## config.mk

```make
export PLATFORM = ihp-sg13g2
export DESIGN_NAME = disparity_frame_writer
export DESIGN_NICKNAME = d
export VERILOG_FILES = /design/src/rtl/disparity_frame_writer.sv
export SDC_FILE = /design/constraint.sdc
export NUM_CORES = 1
export LEC_CHECK = 0
export ABC_CLOCK_PERIOD_IN_PS = 2150
export CORE_ASPECT_RATIO = 1.4
export CORE_UTILIZATION = 45
export DETAILED_ROUTE_END_ITERATION = 12
export DONT_BUFFER_PORTS = 1
export SLEW_MARGIN = 20
export SYNTH_ARGS = -nofsm -noshare
export SYNTH_HDL_FRONTEND = slang
export SYNTH_SLANG_ARGS = --single-unit
```

## constraint.sdc

```tcl
create_clock -name clk -period 2.15 [get_ports clk]
set_clock_uncertainty 0.15 [all_clocks]
set_input_delay 0 -clock clk [delete_from_list [all_inputs] [get_ports clk]]
set_output_delay 0 -clock clk [all_outputs]
set_load 0.05 [all_outputs]
```

## src/rtl/disparity_frame_writer.sv

```systemverilog
// disparity_frame_writer
// Packs a raster-order 6-bit disparity stream into 32-bit words, four pixels
// per word, with byte 0 holding the earliest pixel. Each completed word is
// tagged with its frame-buffer word address. It is then queued in a small
// first-word-fall-through FIFO that drives a valid/ready memory write port.
//
// Ports
//   clk, rst_n      clock, asynchronous active-low reset
//   disp_in         6-bit disparity sample
//   disp_valid      sample strobe (no back-pressure)
//   sof             start of frame, qualified by disp_valid
//   mem_addr/data   head entry of the FIFO (0 when empty)
//   mem_wvalid      FIFO not empty
//   mem_wready      memory accepts the head entry
//   frame_done      one-cycle pulse after the last word of a frame is written
//   overflow        sticky flag: a completed word was dropped
//   ovf_clear       clears overflow (a simultaneous drop wins)
module disparity_frame_writer #(
   parameter int FRAME_WIDTH  = 272,
   parameter int FRAME_HEIGHT = 240,
   parameter int FIFO_DEPTH   = 8,
   parameter int ADDR_WIDTH   = 14
) (
   input  logic                  clk,
   input  logic                  rst_n,
   input  logic [5:0]            disp_in,
   input  logic                  disp_valid,
   input  logic                  sof,
   output logic [ADDR_WIDTH-1:0] mem_addr,
   output logic [31:0]           mem_data,
   output logic                  mem_wvalid,
   input  logic                  mem_wready,
   output logic                  frame_done,
   output logic                  overflow,
   input  logic                  ovf_clear
);

   localparam int                    WORDS     = FRAME_WIDTH * FRAME_HEIGHT / 4;
   localparam int                    PW        = $clog2(FIFO_DEPTH);
   localparam logic [ADDR_WIDTH-1:0] LAST_ADDR = ADDR_WIDTH'(WORDS - 1);
   localparam logic [PW:0]           DEPTH_C   = (PW + 1)'(FIFO_DEPTH);

   // ---------------- packing ----------------
   logic [1:0]            lane_q, lane_d, cur_lane;
   logic [23:0]           stage_q, stage_d;
   logic [ADDR_WIDTH-1:0] wr_addr_q, wr_addr_d, cur_addr;
   logic [7:0]            pix;
   logic                  push;
   logic [31:0]           push_data;

   always_comb begin
      // sof restarts the frame: the current sample becomes byte 0 of word 0
      // and whatever was staged is simply overwritten later.
      cur_lane  = sof ? 2'd0 : lane_q;
      cur_addr  = sof ? '0 : wr_addr_q;
      pix       = {2'b00, disp_in};
      lane_d    = lane_q;
      stage_d   = stage_q;
      wr_addr_d = wr_addr_q;
      push      = 1'b0;
      push_data = {pix, stage_q};
      if (disp_valid) begin
         lane_d = cur_lane + 2'd1;   // 3 wraps to 0
         if (cur_lane == 2'd3) begin
            push      = 1'b1;
            // Advances even if the word is dropped, keeping later words aligned.
            wr_addr_d = (cur_addr == LAST_ADDR) ? '0 : cur_addr + 1'b1;
         end else begin
            wr_addr_d = cur_addr;
            case (cur_lane)
               2'd0:    stage_d[7:0]   = pix;
               2'd1:    stage_d[15:8]  = pix;
               default: stage_d[23:16] = pix;
            endcase
         end
      end
   end

   always_ff @(posedge clk or negedge rst_n) begin
      if (!rst_n) begin
         lane_q    <= 2'd0;
         stage_q   <= '0;
         wr_addr_q <= '0;
      end else begin
         lane_q    <= lane_d;
         stage_q   <= stage_d;
         wr_addr_q <= wr_addr_d;
      end
   end

   // ---------------- FIFO ----------------
   logic [ADDR_WIDTH-1:0] addr_mem [FIFO_DEPTH];
   logic [31:0]           data_mem [FIFO_DEPTH];
   logic [PW-1:0]         rd_ptr_q, wr_ptr_q;
   logic [PW:0]           count_q, count_d;
   logic                  pop, push_ok, drop;
   logic                  frame_done_q, overflow_q;

   assign mem_wvalid = (count_q != '0);
   assign pop        = mem_wvalid & mem_wready;
   // A full FIFO can still take a word when the head leaves on the same edge.
   assign push_ok    = push & ((count_q != DEPTH_C) | pop);
   assign drop       = push & ~push_ok;
   assign mem_addr   = mem_wvalid ? addr_mem[rd_ptr_q] : '0;
   assign mem_data   = mem_wvalid ? data_mem[rd_ptr_q] : '0;

   always_comb begin
      count_d = count_q;
      case ({push_ok, pop})
         2'b10:   count_d = count_q + 1'b1;
         2'b01:   count_d = count_q - 1'b1;
         default: count_d = count_q;
      endcase
   end

   // Storage needs no reset: entries are only visible while count_q covers them.
   always_ff @(posedge clk) begin
      if (push_ok) begin
         addr_mem[wr_ptr_q] <= cur_addr;
         data_mem[wr_ptr_q] <= push_data;
      end
   end

   always_ff @(posedge clk or negedge rst_n) begin
      if (!rst_n) begin
         rd_ptr_q     <= '0;
         wr_ptr_q     <= '0;
         count_q      <= '0;
         frame_done_q <= 1'b0;
         overflow_q   <= 1'b0;
      end else begin
         count_q      <= count_d;
         if (push_ok) wr_ptr_q <= wr_ptr_q + 1'b1;
         if (pop)     rd_ptr_q <= rd_ptr_q + 1'b1;
         frame_done_q <= pop & (mem_addr == LAST_ADDR);
         if (drop)
            overflow_q <= 1'b1;
         else if (ovf_clear)
            overflow_q <= 1'b0;
      end
   end

   assign frame_done = frame_done_q;
   assign overflow   = overflow_q;

endmodule
```

==> qor.csv, run 1 <==
metric,value,unit
antenna_found_initial,0,
routed_wl,54.90,mm
drive_above_1_share,0.06950,
leakage,2122,nW
outcome,"finished, violations left",
max_freq,449.8,MHz
synth.area.top_cells,"dfrbpq_1 (57%), mux2_1 (18%), mux4_1 (8.1%)",
grt_start_max_net_pins,47,
cts_buffers,53,
cts-root-buf,buf_16,
drv_slew,0,
r2r_cells,7,
gp_congestion,0.4731,
yosysWarnings,1,
fp.dieW,253.7,um
taps,0,
synth_most_common_cell,dfrbpq_1,
route.metal4.wl,1.075,mm
fanout_violations,0,
portBuffers,0,
fin_util,0.5425,
syn2layout_area_growth,18.70,%
grt_pass1_vias,11050,
cts_sinks,350,
cp-start-kind,input pin,
cp_slowest_cell,dlygate4sd3_1,
netlist-cell-type-count,35,
path_clk_slew,0.02,ns
reg2reg_setup_slack,0.06,ns
tritoncts,built,
wl_metal3,22.39,mm
maxCapViolCount,0,
fin_cells,1741,
critical_path_class,in2reg,
antenna_cells,0,
syn_inst,1272,
grt_pass1_wl,81.68,mm
worstPathArrival,2.22,ns
vias,10480,
holdPathEnd,wr_addr_q[5]$_DFFE_PN0P_,
power-per-cell-area,625.8,nW/um2
cts_max_level,3,
synthTopCellsByCount,"dfrbpq_1 (350), mux2_1 (295), nand2_1 (118), buf_1 (84), o21ai_1 (77)",
hold_viol,0,
clkLatencyLatePin,0.27,ns
die_h,341.1,um
fp-row-count,80,
via_per_inst,6.021,
syn_avg_cell_area,23.68,um2
synth_area,30120,um2
dp_hpwl,39.27,mm
r2r-start,wr_addr_q[6]$_DFFE_PN0P_,
vdd_drop_max,5.612,mV
synth-seq-area-share,0.5693,
drt_iter0_drc,498,
start_util,0.4570,
synth.top_cell.area_share,0.5693,
dr.pass1.iters,5,
setup_ws,-0.07338,ns
violations,setup timing,
max_slew_margin,0.7730,
rr_endpoint,wr_addr_q[11]$_DFFE_PN0P_,
crit_fanout,13,
dp.cells,1623,
synth_top_area_cell,dfrbpq_1,
setup_viol,2,
min_period,2.223,ns
drt_drc_violations_left,0,
hold_path_depth,2,
drtAntennaViolNets,0,
holdCritPathClass,in2reg,
critical_path.max_stage_delay,0.44,ns
die_area,86520,um2
clock_path_buffers,3,
overflow,0,
finalCritPeriodShare,1.034,
nets,1750,
yosys_most_used_dff,dfrbpq_1,
hold_start,sof,
boundaryPins,61,
crit_required,2.15,ns
core-area,65900,um2
wl_metal2,31.44,mm
synth-seq-cells,350,
track_usage,0.08159,
worstMarginPinSlew,0.5692,ns
setup.worst_path.end_class,flop,
path_cells,dlygate4sd3_1 > buf_1 > buf_1 > nand2b_1 > nor4_1 > nand4_1 > buf_2 > nand3_1 > a22oi_1 > dlygate4sd3_1,
wl_per_cell,31.54,um
==> cells by family after synthesis <==
kind of cell | after synthesis | synth area share
mux | 359 | 0.2587
flops | 350 | 0.5693
simple gates | 274 | 0.07825
buf+inv | 151 | 0.04994
compound gates | 128 | 0.03951
xor+xnor | 8 | 0.003855
other cells | 2 | 0.0004819
==> how the worst max path moves through the flow <==
| stage | from | endpoint | cells past startpoint |
|---|---|---|---|
| finish | sof | wr_addr_q[12]$_DFFE_PN0P_ | 10 |
| global placement | lane_q[1]$_DFFE_PN0P_ | data_mem[2][0]$_DFFE_PP_ | 7 |
| floorplan | count_q[1]$_DFFE_PN0P_ | frame_done$_DFF_PN0_ | 8 |
| detailed placement | rd_ptr_q[1]$_DFFE_PN0P_ | mem_data[10] | 8 |
| CTS | sof | wr_addr_q[12]$_DFFE_PN0P_ | 7 |
| global route | sof | wr_addr_q[12]$_DFFE_PN0P_ | 10 |
==> layout by cell type, fill, tap and decap left out, drive strengths merged, types with 33 or more instances in the layout <==
cell         count
dfrbpq         350
tiehi          304
mux2           295
buf            263
nand2          119
o21ai           77
mux4            64
nand2b          43
a21oi           41
nor2            35
dlygate4sd3     33
==> cell type report <==
type | instances | area [um2]
multi-input cells | 769 | 11450
tie cells | 312 | 2264
clock inverters | 1 | 7.258
flip-flops and latches | 350 | 17150
clock buffers | 57 | 2586
inverters | 13 | 70.76
repair buffers | 239 | 2223
fillers | 3366 | 30150
==> stage by stage <==
| step | setup WS (ns) | setup TNS (ns) | area, um2 | hold slack, ns | power [mW] |
|---|---|---|---|---|---|
| global route | -0.1053 | -0.2028 | 35750 | 0.02043 | 23.13 |
| finish | -0.07338 | -0.1164 | 35750 | 0.03479 | 22.37 |
| CTS | 0.004569 | 0 | 35530 | 0.006132 | 22.44 |
| global placement | 0.2980 | 0 | 32390 | -0.05433 | 16.51 |
| floorplan | 0.1628 | 0 | 32370 | -0.05299 | 15.44 |
| detailed placement | 0.2727 | 0 | 32390 | -0.05312 | 16.59 |
==> registers in the layout, indices dropped and copies added (netlist names) <==
name	cells
overflow	1
rd_ptr_q	3
wr_ptr_q	3
data_mem	192
count_q	4
stage_q	18
lane_q	2
addr_mem	112
wr_addr_q	14
frame_done	1
==> per-layer routing <==
metal | share of wire | global-route usage | vias up
Metal2 | 0.57 | 0.2146 | 4835
Metal5 | 0.000055 | 0 | -
Metal1 | - | - | 5474
Metal4 | 0.020 | 0 | 2
Metal3 | 0.41 | 0.1215 | 172
==> worst max-delay path, delay by kind of cell <==
kind	cells	cell delay, ns
simple gates	4	0.75
compound gates	1	0.08
buf+inv	5	1.38
==> repair_timing <==
action / in CTS / in global routing
setup buffers: 0 / 7
resized for setup: 1 / 12
endpoints found under the setup margin: 4 / 48
hold buffers: 33 / 0
pin swaps: 0 / 4
hold endpoints to repair: 226 / 0
==> power breakdown <==
part           internal (mW)  switching (mW)  total (mW)
Combinational           2.76            2.36        5.11
Clock                   3.85            1.95        5.80
Sequential              10.9           0.583        11.5
Note: power is estimated with default switching activity, not from simulation.
==> run 2: changes to the inputs <==
--- a/config.mk
+++ b/config.mk
@@ -7,9 +7,10 @@
 export LEC_CHECK = 0
 export ABC_CLOCK_PERIOD_IN_PS = 2150
 export CORE_ASPECT_RATIO = 1.4
-export CORE_UTILIZATION = 45
+export CORE_UTILIZATION = 36
 export DETAILED_ROUTE_END_ITERATION = 12
 export DONT_BUFFER_PORTS = 1
+export GPL_ROUTABILITY_DRIVEN = 0
 export SLEW_MARGIN = 20
 export SYNTH_ARGS = -nofsm -noshare
 export SYNTH_HDL_FRONTEND = slang
==> qor.csv, run 2 (synthesis gave the netlist of run 1 again) <==
metric,value,unit,change
outcome,completed,,
finalCritPeriodShare,0.9719,,-0.06228
wl_per_cell,32.19,um,+2.1%
fp.dieW,279.5,um,+10%
via_per_inst,6.059,,+0.63%
most-common-layout-cells,"dfrbpq_1 (350), tiehi (304), mux2_1 (295)",,
reg.largest.list,"data_mem (192), addr_mem (112), stage_q (18)",,
dr.pass1.iters,4,,-1
cts_buffers,53,,unchanged
fp-row-count,90,,+13%
combPwrFrac,0.230,,about the same
crit_top_cell,dlygate4sd3_1,,
power-per-cell-area,626.6,nW/um2,+0.13%
fin_util,0.4304,,-0.1121
drt_iter0_drc,502,,+0.80%
dp.cells,1622,,-0.062%
fill_cells,4777,,+42%
die_area,105400,um2,+22%
portBuffers,0,,unchanged
cpLargestDelayFamily,buffers and inverters,,
holdCritPathClass,in2reg,,
cts_sinks,350,,unchanged
taps,0,,unchanged
cts_max_level,3,,unchanged
grt_pass1_wl,83.69,mm,+2.5%
min_period,2.089,ns,-0.1339 ns
antenna_cells,0,,unchanged
grt_pass1_vias,11190,,+1.3%
rsz0062_at_grt,false,,
critical_path_class,reg2reg,,
vdd_drop_max,5.721,mV,+2.0%
internal_power,17.49,mW,about the same
hold_viol,0,,unchanged
crit_fanout,6,,-7
switchingPower,4.885,mW,about the same
drt_drc_violations_left,0,,unchanged
path_clk_slew,0.02,ns,about the same
fin_cells,1740,,-0.057%
routed_wl,56.00,mm,+2.0%
setup_ws,0.06051,ns,+0.1339 ns
cp-start-kind,flop,,
drtAntennaViolNets,0,,unchanged
largest_register_ffs,192,,unchanged
clkPwrFrac,0.259,,about the same
syn2layout_area_growth,18.55,%,
top_register,data_mem,,
fanout_violations,0,,unchanged
clkLatencyLatePin,0.27,ns,about the same
dp_slack,0.2394,ns,-0.03328 ns
track_usage,0.06838,,-0.01320
tritoncts,built,,
vias,10540,,+0.57%
p_sw_frac,0.2183,,about the same
cts-root-buf,buf_16,,
drv_slew,0,,unchanged
cp_slowest_cell,dlygate4sd3_1,,
max_freq,478.6,MHz,+6.4%
maxCapViolCount,0,,unchanged
setup_tns,0,ns,+0.1164 ns
boundaryPins,61,,unchanged
setup.worst_path.end_class,flop,,
die_h,377.2,um,+11%
power_frac_seq,0.511,,about the same
antenna_found_initial,0,,unchanged
core-area,82950,um2,+26%
final_common_cell,dfrbpq_1,,
overflow,0,,unchanged
worstMarginPinSlew,0.4841,ns,-0.08514 ns
start_util,0.3631,,-0.09397
setup_viol,0,,-2
clock_path_buffers,3,,unchanged
crit_required,2.15,ns,about the same
critical_path.max_stage_delay,0.41,ns,-0.03 ns
dp_hpwl,39.83,mm,+1.4%
path_buf_inv,3,,-2
leakage,3180,nW,+50%
drive_above_1_share,0.06207,,-0.007431
grt_start_max_net_pins,47,,unchanged
max_slew_margin,0.8069,,+0.03396
timing.hold.ws,0.03623,ns,+0.001441 ns
worstPathArrival,2.09,ns,-0.13 ns
path_cells,nand2b_1 > dlygate4sd3_1 > buf_1 > nor2_1 > nand3_1 > mux2_1 > o21ai_1 > dlygate4sd3_1,,
nets,1749,,-0.057%
-- run 2: timing repair --
item,in CTS,in global routing
pin swaps,0,4
hold buffers,33,1
gates resized for setup,1,11
setup endpoints to repair,10,112
setup buffers,0,8
endpoints found under the hold margin,226,5
-- run 2: routing by layer --
layer	GRT usage	share of wire	vias to the layer above	wire length (um)
Metal5	0	0	-	0
Metal1	-	-	5480	-
Metal4	0.001242	0.021	0	1187
Metal2	0.1723	0.56	4879	31100
Metal3	0.1057	0.42	184	23720
-- run 2: final timing paths --
check,from,to,slack (ns),cells past startpoint
max in group asynchronous,rst_n,stage_q[12]$_DFFE_PN0P_,0.88,4
min,sof,stage_q[4]$_DFFE_PN0P_,0.04,2
min reg2reg,addr_mem[5][11]$_DFFE_PP_,addr_mem[5][11]$_DFFE_PP_,0.13,2
max,wr_addr_q[0]$_DFFE_PN0P_,wr_addr_q[4]$_DFFE_PN0P_,0.06,8
min in group asynchronous,rst_n,wr_addr_q[5]$_DFFE_PN0P_,0.32,2
max reg2reg,wr_addr_q[0]$_DFFE_PN0P_,wr_addr_q[4]$_DFFE_PN0P_,0.06,8
-- run 2: final cells by class --
class                   count  area (um2)  share of cell area
repair buffers            238        2177             0.06098
flip-flops and latches    350       17150              0.4802
inverters                  13       70.76            0.001982
clock buffers              57        2586             0.07241
tie cells                 312        2264             0.06342
clock inverters             1       7.258           0.0002033
multi-input cells         769       11450              0.3208
-- run 2: stage by stage --
step	area (um2)	total power [mW]
2_1_floorplan	32370	15.44
3_3_place_gp	32310	16.50
3_5_place_dp	32310	16.58
4_1_cts	35450	22.45
5_1_grt	35710	23.13
6_report	35710	22.37
-- run 2: power groups by stage --
stage | sequential (mW) | clock, mW | combinational, mW
4_1_cts | 11.5 | 5.85 | 5.14
6_report | 11.4 | 5.79 | 5.14
3_5_place_dp | 11.5 | 0 | 5.05
3_3_place_gp | 11.5 | 0 | 5.02
5_1_grt | 11.6 | 6.07 | 5.50
2_1_floorplan | 11.2 | 0 | 4.20
-- run 2: worst register-to-register path: stages, from the launching register on --
cell,delay (ns)
dfrbpq_1,0.23
nand2b_1,0.11
dlygate4sd3_1,0.41
buf_1,0.14
nor2_1,0.17
nand3_1,0.14
mux2_1,0.15
o21ai_1,0.08
dlygate4sd3_1,0.39
==> run 3: changes to the inputs <==
--- a/config.mk
+++ b/config.mk
@@ -5,7 +5,7 @@
 export SDC_FILE = /design/constraint.sdc
 export NUM_CORES = 1
 export LEC_CHECK = 0
-export ABC_CLOCK_PERIOD_IN_PS = 2150
+export ABC_CLOCK_PERIOD_IN_PS = 2330
 export CORE_ASPECT_RATIO = 1.4
 export CORE_UTILIZATION = 36
 export DETAILED_ROUTE_END_ITERATION = 12
==> constraint.sdc (replaced) <==
create_clock -name clk -period 2.33 [get_ports clk]
set_clock_uncertainty 0.15 [all_clocks]
set_input_delay 0.466 -clock clk [delete_from_list [all_inputs] [get_ports clk]]
set_output_delay 0.466 -clock clk [all_outputs]
set_load 0.05 [all_outputs]
==> qor.csv, run 3 (synthesis gave the netlist of run 1 again) <==
metric,value,unit,change
fp.dieW,279.5,um,unchanged
grt_start_max_net_pins,47,,unchanged
tritoncts,built,,
cts-root-buf,buf_16,,
finalPower,20.82,mW,-7.0%
fp-row-count,90,,unchanged
min_period,2.177,ns,
hold_viol,0,,unchanged
setup.worst_path.end_class,output pin,,
final_common_cell,dfrbpq_1,,
taps,0,,unchanged
portBuffers,0,,unchanged
syn2layout_area_growth,16.92,%,
multi_input_area,11450,um2,unchanged
rsz0062_at_grt,false,,
fanout_violations,0,,unchanged
die_h,377.2,um,unchanged
drive_above_1_share,0.08259,,+0.02052
cp-endpoint,mem_addr[11],,
worstPathArrival,1.56,ns,-0.53 ns
finalCritPeriodShare,0.9341,,
grt_pass1_vias,11220,,+0.30%
core-area,82950,um2,unchanged
max_freq,459.4,MHz,
nets,1692,,-3.3%
crit_path_start,count_q[1]$_DFFE_PN0P_,,
maxCapViolCount,0,,unchanged
r2r-start,lane_q[1]$_DFFE_PN0P_,,
drt_iter0_drc,473,,-5.8%
clock_path_buffers,3,,unchanged
fill_cells,4758,,-0.40%
worstMarginPinSlew,0.5027,ns,+0.01865 ns
crit_fanout,7,,+1
switchingPower,4.491,mW,-8.1%
outcome,completed,,
drv_slew,0,,unchanged
wl_per_cell,32.15,um,-0.10%
boundaryPins,61,,unchanged
track_usage,0.06775,,-0.0006312
leakage,3215,nW,+1.1%
drt_drc_violations_left,0,,unchanged
vias,10290,,-2.4%
power-per-cell-area,591.1,nW/um2,-5.7%
reg2reg_setup_slack,0.41,ns,+0.35 ns
vdd_drop_max,8.318,mV,+45%
path_clk_slew,0.03,ns,about the same
max_slew_margin,0.7995,,-0.007436
antenna_cells,0,,unchanged
holdCritPathClass,in2reg,,
grt_pass1_wl,82.95,mm,-0.89%
cts_buffers,53,,unchanged
via_per_inst,6.111,,+0.86%
cp-start-kind,flop,,
reg.largest.list,"data_mem (192), addr_mem (112), stage_q (18)",,
p_sw_frac,0.2157,,-0.002580
power_frac_seq,0.507,,-0.004
clkLatencyLatePin,0.28,ns,about the same
antenna_found_initial,0,,unchanged
cts_setup_buffers,0,,unchanged
critical_path_class,reg2out,,
clkPwrFrac,0.257,,-0.002
dr.pass1.iters,4,,unchanged
timing.hold.ws,0.1281,ns,+0.09183 ns
routed_wl,54.11,mm,-3.4%
internal_power,16.32,mW,-6.7%
drtAntennaViolNets,0,,unchanged
setup_viol,0,,unchanged
die_area,105400,um2,unchanged
overflow,0,,unchanged
most-common-layout-cells,"dfrbpq_1 (349), tiehi (304), mux2_1 (295)",,
combPwrFrac,0.236,,+0.006
regArea,17150,um2,about the same
top_register,data_mem,,
start_util,0.3631,,unchanged
r2r_cells,7,,-1
cts_max_level,3,,unchanged
rr_endpoint,addr_mem[7][11]$_DFFE_PP_,,
setup_tns,0,ns,unchanged
fin_util,0.4245,,-0.005905
crit_required,1.71,ns,-0.44 ns
cts_sinks,350,,unchanged
dp_hpwl,39.92,mm,+0.23%
largest_register_ffs,192,,unchanged
-- run 3: cell types whose count changed in the layout (fill, tap and decap cells not counted), sizes merged --
cell         change
buf             -24
dlygate4sd3     -33
-- run 3: worst max-delay path: stages (launching register included) --
cell      delay, ns
dfrbpq_1       0.26
nor4_2         0.09
inv_1          0.17
buf_1          0.19
o21ai_1        0.07
nor4_1         0.27
buf_2          0.24
-- run 3: layout make-up --
| cell class | count | share of cell area |
|---|---|---|
| sequential | 350 | 0.4869 |
| tie | 312 | 0.06430 |
| clock buffer | 57 | 0.07342 |
| multi-input combinational | 769 | 0.3253 |
| timing repair buffer | 181 | 0.04786 |
| inverter | 13 | 0.002009 |
| clock inverter | 1 | 0.0002061 |
-- run 3: power by group through the flow --
stage	Sequential (mW)	Clock (mW)	Combinational, mW
CTS	10.6	5.39	4.94
global placement	10.6	0	4.87
detailed placement	10.6	0	4.91
floorplan	10.4	0	3.88
global route	10.7	5.60	5.26
finish	10.6	5.34	4.91
-- run 3: worst min-delay path by stage --
| stage | startpoint | endpoint | slack (ns) | cells past startpoint |
|---|---|---|---|---|
| floorplan | addr_mem[1][0]$_DFFE_PP_ | addr_mem[1][0]$_DFFE_PP_ | 0.11 | 2 |
| global placement | addr_mem[5][1]$_DFFE_PP_ | addr_mem[5][1]$_DFFE_PP_ | 0.12 | 2 |
| detailed placement | addr_mem[4][11]$_DFFE_PP_ | addr_mem[4][11]$_DFFE_PP_ | 0.13 | 2 |
| CTS | disp_valid | wr_addr_q[3]$_DFFE_PN0P_ | 0.09 | 1 |
| global route | sof | wr_addr_q[5]$_DFFE_PN0P_ | 0.08 | 1 |
| finish | disp_valid | wr_addr_q[12]$_DFFE_PN0P_ | 0.13 | 1 |
-- run 3: per-layer routing --
layer / global-route usage / wire (um) / up-vias / share of wire
Metal1: - / - / 5359 / -
Metal3: 0.1080 / 23210 / 105 / 0.43
Metal2: 0.1668 / 30310 / 4819 / 0.56
Metal5: 0 / 12 / - / 0.00022
Metal4: 0.001082 / 579 / 2 / 0.011
-- run 3: per-stage QoR --
stage | std cells | setup WS (ns) | area [um2]
finish | 1683 | 0.1534 | 35220
global route | 1683 | 0.0002185 | 35220
CTS | 1683 | 0.01528 | 35190
detailed placement | 1625 | 0.1677 | 32590
global placement | 1625 | 0.2105 | 32590
floorplan | 1582 | 0.3428 | 32370
-- run 3: timing repair --
item	4_1_cts	5_1_grt
setup endpoints to repair	16	25
pin swaps	0	0
gates cloned	0	0
gates resized for setup	4	12
hold buffers	0	0
